<file path="src/rtl/word_serializer_p.sv">
// Splits IN_W-bit words into IN_W/OUT_W slices of OUT_W bits, one slice per output beat.
// Supports either slice order, downstream backpressure, a last-slice marker and gap-free word streaming.
module word_serializer_p #(
    parameter int IN_W      = 32,
    parameter int OUT_W     = 8,
    parameter int MSB_FIRST = 1
) (
    input  logic             clk_4f,
    input  logic             reset,
    input  logic             valid_in,
    input  logic [IN_W-1:0]  Data_in,
    output logic             ready_in,
    output logic             valid_out,
    output logic [OUT_W-1:0] Data_out,
    output logic             last_out,
    input  logic             ready_out
);

    localparam int N     = IN_W / OUT_W;
    localparam int CNT_W = $clog2(N);
    localparam logic [CNT_W-1:0] LAST_CNT = CNT_W'(N - 1);

    typedef enum logic {
        S_IDLE  = 1'b0,
        S_SHIFT = 1'b1
    } state_t;

    state_t             r_state;
    state_t             w_state;
    logic [CNT_W-1:0]   r_cnt;
    logic [CNT_W-1:0]   w_cnt;
    logic [CNT_W-1:0]   w_cnt_inc;
    logic [IN_W-1:0]    r_hold;
    logic [IN_W-1:0]    w_hold;
    logic [OUT_W-1:0]   r_data;
    logic [OUT_W-1:0]   w_data;
    logic               r_last;
    logic               w_last;
    logic               w_take;

    // Slice k of a word, counted in output order.
    function automatic logic [OUT_W-1:0] slice_of(input logic [IN_W-1:0] word,
                                                  input logic [CNT_W-1:0] k);
        int shift;
        if (MSB_FIRST != 0) begin
            shift = (N - 1 - int'(k)) * OUT_W;
        end else begin
            shift = int'(k) * OUT_W;
        end
        return OUT_W'(word >> shift);
    endfunction

    // A new word fits when nothing is shown, or the last slice leaves on this edge.
    assign ready_in  = (r_state == S_IDLE) || (ready_out && (r_cnt == LAST_CNT));
    assign w_take    = valid_in && ready_in;
    assign w_cnt_inc = r_cnt + CNT_W'(1);

    assign valid_out = (r_state == S_SHIFT);
    assign Data_out  = r_data;
    assign last_out  = r_last;

    // Next-state and next-output selection for the IDLE/SHIFT control.
    always_comb begin
        w_state = r_state;
        w_cnt   = r_cnt;
        w_hold  = r_hold;
        w_data  = r_data;
        w_last  = r_last;
        case (r_state)
            S_IDLE: begin
                if (w_take) begin
                    w_state = S_SHIFT;
                    w_hold  = Data_in;
                    w_data  = slice_of(Data_in, CNT_W'(0));
                    w_cnt   = CNT_W'(0);
                    w_last  = 1'b0;
                end else begin
                    w_state = S_IDLE;
                end
            end
            S_SHIFT: begin
                if (!ready_out) begin
                    w_state = S_SHIFT;
                end else if (r_cnt != LAST_CNT) begin
                    w_cnt  = w_cnt_inc;
                    w_data = slice_of(r_hold, w_cnt_inc);
                    w_last = (w_cnt_inc == LAST_CNT);
                end else if (w_take) begin
                    // Last slice leaves and the next word loads on the same edge.
                    w_state = S_SHIFT;
                    w_hold  = Data_in;
                    w_data  = slice_of(Data_in, CNT_W'(0));
                    w_cnt   = CNT_W'(0);
                    w_last  = 1'b0;
                end else begin
                    w_state = S_IDLE;
                    w_data  = {OUT_W{1'b0}};
                    w_cnt   = CNT_W'(0);
                    w_last  = 1'b0;
                end
            end
            default: begin
                w_state = S_IDLE;
                w_data  = {OUT_W{1'b0}};
                w_cnt   = CNT_W'(0);
                w_last  = 1'b0;
            end
        endcase
    end

    // State, counter, holding word and registered outputs.
    always_ff @(posedge clk_4f) begin
        if (reset) begin
            r_state <= S_IDLE;
            r_cnt   <= CNT_W'(0);
            r_hold  <= {IN_W{1'b0}};
            r_data  <= {OUT_W{1'b0}};
            r_last  <= 1'b0;
        end else begin
            r_state <= w_state;
            r_cnt   <= w_cnt;
            r_hold  <= w_hold;
            r_data  <= w_data;
            r_last  <= w_last;
        end
    end

endmodule
</file>
<file path="config.mk">
export PLATFORM = asap7
export DESIGN_NAME = word_serializer_p
export DESIGN_NICKNAME = d
export VERILOG_FILES = /design/src/rtl/word_serializer_p.sv
export SDC_FILE = /design/constraint.sdc
export NUM_CORES = 1
export LEC_CHECK = 0
export ABC_AREA = 1
export BUFFER_PORTS_ARGS = -buffer_cell BUFx2_ASAP7_75t_R
export CORE_AREA = 1.2 1.2 9.5 10.5
export CORNER = BC
export DETAILED_ROUTE_END_ITERATION = 6
export DIE_AREA = 0 0 10.7 11.7
export HOLD_SLACK_MARGIN = 6.0
export SYNTH_ARGS = -nofsm -noshare
export SYNTH_HDL_FRONTEND = slang
export SYNTH_SLANG_ARGS = --single-unit
</file>
<file path="constraint.sdc">
# times in ps, capacitances in fF
create_clock -name clk_4f -period 150 [get_ports clk_4f]
set_input_delay 0 -clock clk_4f [delete_from_list [all_inputs] [get_ports clk_4f]]
set_output_delay 0 -clock clk_4f [all_outputs]
set_load 5 [all_outputs]
</file>
Word level (Yosys, flattened, before mapping) --
Index checks and enable logic that the tools add are counted.
Operators by class: $add $sub $neg 2, equal/unequal tests 6, shift-type cells 1, multiplexer cells 21, bitwise operators 1, reduce and logical (&&, ||, !) cells 5
Operator list (count):
- 2-to-1 mux 32 bit | 3
- case mux 32 bit (2 select lines) | 1
- 2-to-1 mux 8 bit | 4
- right shift 32 x 32 -> 8 bit | 1
- case mux 8 bit (2 select lines) | 1
- != test 2 bit (second input constant) | 4
- 2-to-1 mux 1 bit | 6
- 2-to-1 mux 2 bit | 3
- == test 2 bit (second input constant) | 2
- case mux 1 bit (2 select lines) | 2
- case mux 2 bit (2 select lines) | 1
- AND reduction 2 bit | 2
- subtractor 2 x 2 -> 3 bit (first input constant) | 1
- adder 2 x 1 -> 2 bit (second input constant) | 1
- logical AND 1 bit | 2
- logical OR 1 bit | 1
- NOT 1 bit | 1
Word-level totals: register bits 44, input port bits 36, output and inout bits 11, word-level logic and storage cells 41

Logic depth before layout (Yosys ltp) --
Gate-level depths: netlist of run 1.
word-level depth 8, gate-level depth with buffers 7, mapped depth without buffers 6

Worst setup path after synthesis of run 1 --
Ideal clock, no wire load.
kind register to register, from register r_cnt[1], to register r_hold[0], library setup time 14.8 ps, arrival time 145.4 ps, data required time 135.2 ps, slack -10.2 ps, cell stages (with the launch flop) 7, buffers on the path 1, clock period less this slack 160.2 ps, cells stage by stage DFFHQNx1 -> INVx3 -> NAND3x2 -> AOI21x1 -> BUFx3 -> OAI21x1 -> AOI21x1
On the way: cells in the longest elaborated chain, start to end 8, elaborated cells between the ends (all ways) 11, those cells by class eq/ne (3); mux (4); reduce/logical (4)
RTL lines:
- from (decl) | line 30 | logic [CNT_W-1:0] r_cnt;
- from (signal assigned) | line 121 | r_cnt <= w_cnt;
- == test 2 bit | line 54 | assign ready_in = (r_state == S_IDLE) || (ready_out && (r_cnt == LAST_CNT));
- logical AND 1 bit | line 54
- logical OR 1 bit | line 54
- logical AND 1 bit | line 55 | assign w_take = valid_in && ready_in;
- 2-to-1 mux 32 bit (3 in series)
- case mux 32 bit (2 select lines)
- to (signal assigned) | line 116 | r_hold <= {IN_W{1'b0}};
- to (signal assigned) | line 122 | r_hold <= w_hold;
- to (decl) | line 33 | logic [IN_W-1:0] r_hold;
Parallel ways exist; a longest one is shown, timed or not. The select of a mux whose other input is x is not followed. A chain may end at the register's enable or synchronous reset.

Worst setup path after layout of run 1 --
from register r_cnt[0], to register r_hold[21]
The elaborated chain is that of the path after synthesis.

==> flow_summary.rst, run 1 <==
.. list-table::
   :header-rows: 1

   * - Metric
     - Value
   * - Run status
     - finished with violations
   * - Violated checks
     - negative setup slack
   * - WP data arrival
     - 180 ps
   * - Leading cell types in the layout, fill and taps excluded
     - BUFx2_ASAP7_75t_R, INVx1_ASAP7_75t_R, AOI21x1_ASAP7_75t_R, DFFHQNx1_ASAP7_75t_R, OAI21x1_ASAP7_75t_R
   * - Clk pwr share
     - 24.4%
   * - Final worst clock skew
     - between 2 and 3 ps
   * - Clock latency on the worst-skew pair
     - about 38 ps
   * - Final instance area
     - roughly 44 µm²
   * - Placement Setup Slack
     - -1.49 ps
   * - Number of buffers added by the clock tree synthesis step
     - 5
   * - TritonCTS clock tree
     - done
   * - Timing-limited maximum frequency
     - 6620 MHz
   * - Max Transition Viols Final
     - 0
   * - Most used cell along the critical path
     - AOI21x1_ASAP7_75t_R
   * - Register bit total from synthesis
     - 36
   * - Total via count after detailed routing
     - 2370
   * - Required time worst endpoint
     - 179 ps
   * - Critical Path Fanout Max
     - 21
   * - Layout area overhead
     - 50.9%
   * - Worst Hold Margin
     - ~5.4 ps
   * - Total Routed Length
     - 577 µm
   * - Floorplan die area
     - 125 µm²
   * - Post-synthesis sequential area ratio
     - 36.0%
   * - I/O pin count
     - 47
   * - Die Ht
     - 11.7 µm
   * - Global-route total usage across every layer
     - around 6%
   * - Normalized max-slew margin
     - around 76%
   * - Clock slew seen by the registers of the worst setup and hold paths
     - 24 ps
   * - Pin count of the biggest net entering global routing
     - 23
   * - Yosys cell types
     - 23
   * - Portion of total power attributed to combinational logic
     - between 20% and 30%
   * - CP delay by family, top
     - flip-flops
   * - Yosys warnings
     - 1
   * - Antenna diode count
     - 0
   * - Post-DP HPWL
     - 401 µm
   * - Fraction of layout cells with a size suffix above 1
     - 48.2%
   * - Slew at the pin closest to its max-slew limit
     - 76.4 ps
   * - Share of the synthesized area in compound gates (AO/OA/AOI/OAI)
     - 30.5%
   * - Category of the critical setup timing path
     - reg2reg
   * - Max rail drop VDD
     - 4.61 mV
   * - Cell at the root of the clock tree
     - BUFx2_ASAP7_75t_R
   * - Post-layout min period
     - approximately 150 ps
   * - Hold Path Class
     - in2reg
   * - Gate count after technology mapping
     - 243
   * - Slack of the critical path
     - -0.960 ps
   * - Critical path cell sequence
     - INVx3 > NAND3x2 > AOI21x1 > BUFx10 > OAI21x1 > AOI21x1
   * - Iteration-0 DRC Markers
     - 11
   * - Mean routed wirelength per cell
     - 1.20 µm
   * - Number of buffer cells added on primary ports
     - 46
   * - Number of sinks on the clock net
     - 36
   * - Post-route fraction of the period consumed by the critical path
     - 101%
   * - Total leakage power
     - between 20 and 25 nW
   * - Remaining global-route overflow
     - 0
   * - Net count after synthesis
     - 279
   * - Buffers and inverters on the worst path
     - 2
   * - Global-route wire length before repair
     - 965 µm
   * - DRT antenna net count
     - 0
   * - Element type at the critical path start
     - register
   * - Vias/cell
     - slightly below 5
   * - Count of endpoints failing setup in the final report
     - 2
   * - Final total power
     - about 0.00090 W
   * - Leading cell type in the layout, fill and taps excluded
     - BUFx2_ASAP7_75t_R
   * - Synthesized-area fraction occupied by and/or/nand/nor cells
     - 19.2%
   * - Type of element capturing the critical path
     - register
   * - Number of nets in the final layout
     - 449
   * - Synthesized area per cell
     - 0.120 µm²
   * - Rows
     - 33
   * - Placed instance area
     - 34.6 µm²
   * - Synthesized area
     - 29.1 µm²
   * - Fraction of synthesized cell area in xor and xnor cells
     - 0%
   * - Post-route DRC
     - 0
   * - Pwr per Cell Area
     - 20400 nW/µm²
   * - Hold Vio Cnt, Final
     - 0
   * - Max Cap Viol
     - 0
   * - Main combinational cell family by area after synthesis
     - compound AO/OA/AOI/OAI gates
   * - CTS HTree Levels
     - 2
   * - Cell Count, Final, Fillers Out
     - roughly 480
   * - Placer's final routability congestion estimate
     - around 0.53
   * - Instance count after placement with tap cells included
     - 355
   * - Number of global-route vias before repair
     - 2337
   * - Switching share of power
     - 30.6%
   * - Internal power
     - between 0.0006 and 0.0007 W
   * - Pre-Repair DR Iteration Count
     - 2
   * - Share of power burned in registers
     - 45.7%
   * - Starting utilization of the core area
     - 39.9%
   * - Die width
     - 10.7 µm
   * - Power dissipated by switching net loads
     - 0.000274 W
   * - Number of buffers on the longest clock path
     - 2
   * - Share of synthesized cell area in full adder, half adder and majority cells
     - 0%
   * - Standard cell core area
     - 73.1 µm²
   * - Standard cell with the maximum stage delay on the critical path
     - DFFHQNx2_ASAP7_75t_R
   * - Fill cell instance count of the final layout
     - 437
   * - Largest incremental delay on the critical path
     - about 49 ps
   * - Setup repair after global routing missed its margin
     - true
power groups by stage:
stage	clock network, W	logic, W	registers [W]
after global routing	0.000231	0.000282	0.000412
after CTS	0.000220	0.000258	0.000410
after detailed placement	0	0.000199	0.000424
after global placement	0	0.000198	0.000424
final	0.000218	0.000268	0.000410
after floorplan	0	0.000158	0.000423
per-layer routing:
layer | up-vias | track usage, % | wire (µm)
M7 | - | 0 | 0
M6 | 0 | 0 | 0
M5 | 0 | 2.92 | 35
M4 | 33 | 1.80 | 39
M3 | 74 | 11.8 | 283
M2 | 1184 | 12.2 | 219
M1 | 1079 | - | -
worst register-to-register path, stage delays in order (launching register included):
cell and delay [ps]:
DFFHQNx2_ASAP7_75t_R 49, INVx3_ASAP7_75t_R 11, NAND3x2_ASAP7_75t_R 9, AOI21x1_ASAP7_75t_R 17, BUFx10_ASAP7_75t_R 25, OAI21x1_ASAP7_75t_R 20, AOI21x1_ASAP7_75t_R 12
logic make-up after synthesis:
kind of cell | Yosys count
buffers and inverters | 77
AOI/OAI and AO/OA | 74
and+or+nand+nor | 56
DFF | 36
registers in the layout, summed over array words and instances (netlist names):
| name | count |
|---|---|
| Data_out | 8 |
| last_out | 1 |
| r_cnt | 2 |
| r_hold | 24 |
| valid_out | 1 |
Yosys cell counts:
master | n | share of area (%)
AND2x2_ASAP7_75t_R | 5 | 1.5
AND3x1_ASAP7_75t_R | 4 | 1.2
AO21x1_ASAP7_75t_R | 1 | 0.30
AOI211x1_ASAP7_75t_R | 5 | 3.0
AOI21x1_ASAP7_75t_R | 39 | 16
BUFx2_ASAP7_75t_R | 5 | 1.3
BUFx3_ASAP7_75t_R | 3 | 0.90
BUFx4f_ASAP7_75t_R | 1 | 0.40
BUFx6f_ASAP7_75t_R | 4 | 2.0
DFFHQNx1_ASAP7_75t_R | 36 | 36
INVx1_ASAP7_75t_R | 61 | 9.2
INVx2_ASAP7_75t_R | 2 | 0.40
INVx3_ASAP7_75t_R | 1 | 0.25
NAND2x1_ASAP7_75t_R | 21 | 6.3
NAND2x2_ASAP7_75t_R | 1 | 0.50
NAND3x1_ASAP7_75t_R | 1 | 0.55
NAND3x2_ASAP7_75t_R | 1 | 1.0
NOR2x1_ASAP7_75t_R | 17 | 5.1
NOR2x2_ASAP7_75t_R | 1 | 0.50
NOR3x1_ASAP7_75t_R | 4 | 2.2
OA21x2_ASAP7_75t_R | 1 | 0.35
OAI21x1_ASAP7_75t_R | 28 | 11
OR2x2_ASAP7_75t_R | 1 | 0.30
final timing paths:
path	to	startpoint	slack, ps	cells after the start
worst max-delay path	r_hold[21]	r_cnt[0]	-1	6
worst min-delay path	r_hold[15]	Data_in[15]	5	6
worst max register to register	r_hold[21]	r_cnt[0]	-1	6
worst min register to register	r_hold[6]	r_hold[6]	47	3
through the flow:
stage	setup TNS [ps]	utilization [%]
after floorplan	-142	-
after global placement	0	47.2
after detailed placement	-5.19	47.2
after CTS	0	58.5
after global routing	-31.9	60.1
final	-1.72	60.1
cell type report:
cell class | count | area, µm² | share of cell area, %
clock buffer | 7 | 0.671 | 1.53
inverter | 64 | 2.90 | 6.60
multi-input combinational | 131 | 14.6 | 33.2
sequential | 36 | 10.5 | 24.0
tap | 66 | 1.92 | 4.38
timing repair buffer | 175 | 13.3 | 30.3
timing repair:
action,4_1_cts,5_1_grt
endpoints found under the hold margin,36,14
hold buffers,101,14
setup buffers,1,0
setup endpoints to repair,7,21
gates resized for setup,2,3
pin swaps,0,6
cloned,0,1
No activity file was read; power rests on OpenSTA's default activity.
==> run 2: changes to the inputs <==
Settings changed: CORE_AREA 1.2 1.2 9.5 10.5 to 1.2 1.2 8.6 9.6, DIE_AREA 0 0 10.7 11.7 to 0 0 9.8 10.8, PLACE_DENSITY set to 0.74.
==> flow_summary.rst, run 2 (synthesis results as in run 1) <==
.. list-table::
   :header-rows: 1

   * - Metric
     - Value
   * - I/O pin count
     - 47
   * - Post-route core utilization
     - 77.8%
   * - Starting utilization of the core area
     - 49.0%
   * - Final setup TNS
     - -18.6 ps
   * - Origin of the worst setup path
     - r_cnt[1]
   * - Reg2Reg Capture Point
     - r_hold[4]
   * - Number of nets in the final layout
     - ~470
   * - Iteration-0 DRC Markers
     - 19
   * - Leading cell types in the layout, fill and taps excluded
     - BUFx2_ASAP7_75t_R, INVx1_ASAP7_75t_R, AOI21x1_ASAP7_75t_R, DFFHQNx1_ASAP7_75t_R, OAI21x1_ASAP7_75t_R
   * - Die Ht
     - ~11 µm
   * - Normalized max-slew margin
     - a little over four fifths
   * - Fill cell instance count of the final layout
     - 267
   * - Sequential cell area in the final layout
     - 10.5 µm²
   * - Global-route total usage across every layer
     - 7.68%
   * - Timing-limited maximum frequency
     - 6440 MHz
   * - Pin count of the biggest net entering global routing
     - 18
   * - Combined area of the multi-input logic cells
     - 14.9 µm²
   * - Critical Path Fanout Max
     - 17
   * - Reg2Reg Launch Point
     - r_cnt[1]
   * - Count of endpoints failing setup in the final report
     - 9
   * - Most flops, register
     - r_hold
   * - Number of buffer cells added on primary ports
     - 46
   * - Antenna diode count
     - 0
   * - Instance count after placement with tap cells included
     - 351
   * - FF-to-FF setup slack
     - -5 ps
   * - Post-route DRC
     - 0
   * - Post-route fraction of the period consumed by the critical path
     - 103%
   * - Max Transition Viols Final
     - 0
   * - Max reg flops
     - 24
   * - Number of instances on the worst hold path
     - 6
   * - Clock latency on the worst-skew pair
     - 39 ps
   * - Remaining global-route overflow
     - 0
   * - Pwr per Cell Area
     - 22000 nW/µm²
   * - Placer's final routability congestion estimate
     - between 0.5 and 0.6
   * - Mean routed wirelength per cell
     - 1.36 µm
   * - Slew at the pin closest to its max-slew limit
     - around 53 ps
   * - DRT antenna net count
     - 0
   * - Floorplan die area
     - 106 µm²
   * - Worst Hold Margin
     - about 6.4 ps
   * - Cell at the root of the clock tree
     - BUFx2_ASAP7_75t_R
   * - Placement Setup Slack
     - 0.425 ps
   * - Vias/cell
     - 5.30
   * - Required time worst endpoint
     - 180 ps
   * - Post-layout min period
     - 155 ps
   * - TritonCTS clock tree
     - done
   * - Worst Hold Path EP
     - r_hold[12]
   * - Type of element capturing the critical path
     - register
   * - Worst reg-to-reg path cell count
     - 6
   * - Startpoint of the worst hold path
     - Data_in[12]
   * - Rows
     - 30
   * - Number of buffers on the longest clock path
     - 2
   * - Element type at the critical path start
     - register
   * - Hold Vio Cnt, Final
     - 0
   * - Number of global-route vias before repair
     - 2548
   * - Fraction of layout cells with a size suffix above 1
     - 51.5%
   * - CTS HTree Levels
     - 2
   * - Total via count after detailed routing
     - 2613
   * - Standard cell core area
     - 59.5 µm²
   * - Pre-Repair DR Iteration Count
     - 2
   * - Max rail drop VDD
     - ~6 mV
   * - Global-route wire length before repair
     - 1040 µm
   * - Number of buffers added by the clock tree synthesis step
     - 5
   * - WP data arrival
     - 185 ps
   * - Total Routed Length
     - 670 µm
   * - Violated checks
     - negative setup slack
   * - Layout area overhead
     - 58.8%
   * - Cell Count, Final, Fillers Out
     - roughly 490
   * - Number of sinks on the clock net
     - 36
   * - Slack of the critical path
     - -5.17 ps
   * - Setup repair after global routing missed its margin
     - true
   * - Die width
     - approximately 10 µm
   * - Final worst clock skew
     - 3.58 ps
   * - Post-DP HPWL
     - 394 µm
   * - Hold Path Class
     - in2reg
   * - Total leakage power
     - 26.3 nW
   * - Leading cell type in the layout, fill and taps excluded
     - BUFx2_ASAP7_75t_R
   * - Max Cap Viol
     - 0
   * - Run status
     - finished with violations
   * - Category of the critical setup timing path
     - reg2reg
   * - Clock slew seen by the registers of the worst setup and hold paths
     - between 20 and 30 ps
[run 2: through the flow]
stage | instance area, µm² | power [W]
floorplan | 29.3 | 0.000582
global placement | 34.7 | 0.000625
detailed placement | 34.7 | 0.000627
CTS | 43.9 | 0.000996
global route | 46.3 | 0.00104
finish | 46.3 | 0.00102
[run 2: layout make-up]
type,instances,area share [%]
multi-input cells,131,32.2
inverters,64,6.30
clock buffers,7,2.24
repair buffers,194,32.5
flip-flops and latches,36,22.8
well taps,60,3.78
clock inverters,1,0.157
[run 2: how the worst max path moves through the flow]
stage	endpoint	slack, ps	cells past startpoint
final	r_hold[4]	-5	6
after detailed placement	r_hold[20]	0.4	6
after global placement	r_hold[21]	0.9	6
after CTS	r_hold[22]	-2	6
after global routing	Data_out[2]	-7	6
after floorplan	r_hold[10]	-6	6
[run 2: routing by layer]
metal / global-route usage [%] / routed length, µm / vias up
M2: 14.3 / 232 / 1345
M1: - / - / 1117
M5: 2.69 / 26 / 0
M6: 0 / 0 / 0
M4: 2.03 / 48 / 28
M3: 17.9 / 362 / 123
M7: 0 / 0 / -
[run 2: worst max-delay path, stage by stage, from the launching register on]
cell,delay [ps]
DFFHQNx2_ASAP7_75t_R,50
INVx4_ASAP7_75t_R,8
NAND3x2_ASAP7_75t_R,12
AOI21x1_ASAP7_75t_R,18
BUFx6f_ASAP7_75t_R,25
BUFx3_ASAP7_75t_R,19
AOI21x1_ASAP7_75t_R,8
[run 2: timing repair]
| item | CTS | global route |
|---|---|---|
| resized for setup | 9 | 2 |
| setup buffers | 2 | 10 |
| endpoints found under the hold margin | 36 | 19 |
| cloned | 2 | 0 |
| pin swaps | 7 | 5 |
| endpoints found under the setup margin | 10 | 30 |
| hold buffers | 101 | 19 |
[run 2: where the power goes]
| part | switching [W] | internal (W) | total [W] |
|---|---|---|---|
| clock network | 0.000133 | 0.000182 | 0.000315 |
| logic | 0.000148 | 0.000146 | 0.000294 |
| registers | 0.0000175 | 0.000393 | 0.000410 |
| total | 0.000298 | 0.000721 | 0.00102 |
==> run 3: changes to the inputs <==
Clock period 150 ps to 140 ps, I/O delays scaled along.
==> flow_summary.rst, run 3 (synthesis results as in run 1) <==
.. list-table::
   :header-rows: 1

   * - Metric
     - Value
   * - Starting utilization of the core area
     - between 40% and 50%
   * - TritonCTS clock tree
     - done
   * - Most flops, register
     - r_hold
   * - WP data arrival
     - 181 ps
   * - Worst Hold Path EP
     - r_hold[3]
   * - Element type at the critical path start
     - register
   * - Die width
     - 9.80 µm
   * - Final worst clock skew
     - 2.91 ps
   * - Number of instances on the worst hold path
     - 6
   * - Vias/cell
     - 5.24
   * - Critical path cell sequence
     - INVx4 > BUFx6f > AOI21x1 > BUFx6f > BUFx6f > OAI21x1 > AOI21x1
   * - Normalized max-slew margin
     - 77.3%
   * - Max Cap Viol
     - 0
   * - Category of the critical setup timing path
     - reg2reg
   * - Max reg flops
     - 24
   * - Standard cell with the maximum stage delay on the critical path
     - DFFHQNx2_ASAP7_75t_R
   * - Remaining global-route overflow
     - 0
   * - Slack of the critical path
     - -12.5 ps
   * - Worst reg-to-reg path cell count
     - 7
   * - Max rail drop VDD
     - about 4.8 mV
   * - Antenna diode count
     - 0
   * - Violated checks
     - negative setup slack
   * - Iteration-0 DRC Markers
     - 19
   * - Required time worst endpoint
     - 169 ps
   * - CP delay by family, top
     - buffers and inverters
   * - Reg2Reg Capture Point
     - r_hold[7]
   * - Post-route fraction of the period consumed by the critical path
     - 109%
   * - Global-route total usage across every layer
     - 7.41%
   * - Total Routed Length
     - 636 µm
   * - Post-route DRC
     - 0
   * - Pre-Repair DR Iteration Count
     - 2
   * - CTS HTree Levels
     - 2
   * - Startpoint of the worst hold path
     - Data_in[3]
   * - GRT Max-Usage Layer
     - M3
   * - Slew at the pin closest to its max-slew limit
     - 72.5 ps
   * - Origin of the worst setup path
     - valid_out
   * - Floorplan die area
     - around 110 µm²
   * - Number of buffers added by the clock tree synthesis step
     - 5
   * - Buffers and inverters on the worst path
     - 4
   * - Die Ht
     - between 10 and 15 µm
   * - Timing-limited maximum frequency
     - 6560 MHz
   * - Total via count after detailed routing
     - 2515
   * - DRT antenna net count
     - 0
   * - Post-DP HPWL
     - 390 µm
   * - Rows
     - 30
   * - Placer's final routability congestion estimate
     - 0.489
   * - Mean routed wirelength per cell
     - 1.33 µm
   * - Global-route track usage on M4
     - around 2.1%
   * - Critical Path Fanout Max
     - 8
   * - Number of buffer cells added on primary ports
     - 46
   * - Number of nets in the final layout
     - 455
   * - Fraction of layout cells with a size suffix above 1
     - 49.5%
   * - Post-layout min period
     - 152 ps
   * - Hold Path Class
     - in2reg
   * - Grt M2 use
     - 13.5%
   * - Worst Hold Margin
     - 5.32 ps
   * - Cell at the root of the clock tree
     - BUFx2_ASAP7_75t_R
   * - Number of buffers on the longest clock path
     - 2
   * - Global-route wire length before repair
     - 1030 µm
   * - Leading cell type in the layout, fill and taps excluded
     - BUFx2_ASAP7_75t_R
   * - Leading cell types in the layout, fill and taps excluded
     - BUFx2_ASAP7_75t_R, INVx1_ASAP7_75t_R, AOI21x1_ASAP7_75t_R, DFFHQNx1_ASAP7_75t_R, OAI21x1_ASAP7_75t_R
   * - Count of endpoints failing setup in the final report
     - 34
   * - Run status
     - finished with violations
   * - Largest incremental delay on the critical path
     - just under 50 ps
   * - Total leakage power
     - 25.8 nW
   * - Clock latency on the worst-skew pair
     - 38 ps
   * - M3 track demand over resource
     - 17.1%
   * - Clock slew seen by the registers of the worst setup and hold paths
     - 24 ps
   * - Max Transition Viols Final
     - 0
   * - Hold Vio Cnt, Final
     - 0
   * - Placed instance area
     - around 35 µm²
   * - Layout area overhead
     - 55.9%
   * - Number of sinks on the clock net
     - 36
   * - Final total power
     - 0.000970 W
   * - Pin count of the biggest net entering global routing
     - 25
   * - Final instance area
     - about 45 µm²
   * - Setup repair after global routing missed its margin
     - true
   * - FF-to-FF setup slack
     - -12 ps
   * - Type of element capturing the critical path
     - register
   * - Most used cell along the critical path
     - BUFx6f_ASAP7_75t_R
   * - I/O pin count
     - 47
   * - Number of global-route vias before repair
     - 2575
   * - Reg2Reg Launch Point
     - valid_out
   * - Pwr per Cell Area
     - 21300 nW/µm²
   * - Standard cell core area
     - just under 60 µm²
[run 3: cell types whose count changed in the layout (fill, tap and decap cells not counted), sizes merged]
cell | before | now
BUF | 201 | 189
INV | 65 | 64
[run 3: layer usage]
layer  vias up  wire, µm
M2        1276       217
M4          31        47
M7           -         0
M3         116       337
M6           0         0
M5           0        33
M1        1092         -
[run 3: final cells by class]
| class | instances | area [µm²] |
|---|---|---|
| inverter | 64 | 2.92 |
| timing repair buffer | 181 | 14.9 |
| fill | 269 | 14.1 |
| multi-input combinational | 131 | 14.7 |
| sequential | 36 | 10.5 |
| tap | 60 | 1.75 |
| clock buffer | 8 | 0.627 |
[run 3: worst max path at each step]
| stage | end | cells after the start |
|---|---|---|
| 2_1_floorplan | r_hold[10] | 6 |
| 3_3_place_gp | r_hold[22] | 5 |
| 3_5_place_dp | r_hold[22] | 6 |
| 4_1_cts | ready_in | 5 |
| 5_1_grt | r_hold[9] | 7 |
| 6_report | r_hold[7] | 7 |
[run 3: tightest hold or removal path, cell delays in order]
cell and delay [ps]:
BUFx2_ASAP7_75t_R 10, BUFx2_ASAP7_75t_R 12, BUFx2_ASAP7_75t_R 12, INVx1_ASAP7_75t_R 4, BUFx2_ASAP7_75t_R 12, AOI21x1_ASAP7_75t_R 6
[run 3: stage by stage]
stage / std cells / utilization, % / TNS [ps] / setup slack [ps]
after global placement: 358 / 59.5 / -103 / -6.17
after CTS: 470 / 73.7 / -157 / -8.61
after detailed placement: 358 / 59.5 / -128 / -6.52
final: 480 / 76.4 / -305 / -12.5
after global routing: 480 / 76.4 / -425 / -16.2
after floorplan: 243 / - / -462 / -15.7
[run 3: repair_timing]
| action | 4_1_cts | 5_1_grt |
|---|---|---|
| hold buffers | 101 | 5 |
| resized for setup | 3 | 18 |
| hold endpoints to repair | 36 | 4 |
| setup buffers | 2 | 2 |
| cloned | 1 | 3 |
| pin swaps | 4 | 9 |
| setup endpoints to repair | 35 | 37 |
[run 3: report_power, final]
part           leakage [nW]  internal, W  total, W  switching [W]
Combinational          19.5     0.000162  0.000319       0.000157
Sequential             5.94     0.000421  0.000439      0.0000187
Clock                 0.391    0.0000834  0.000211       0.000128
Total                  25.8     0.000666  0.000970       0.000304
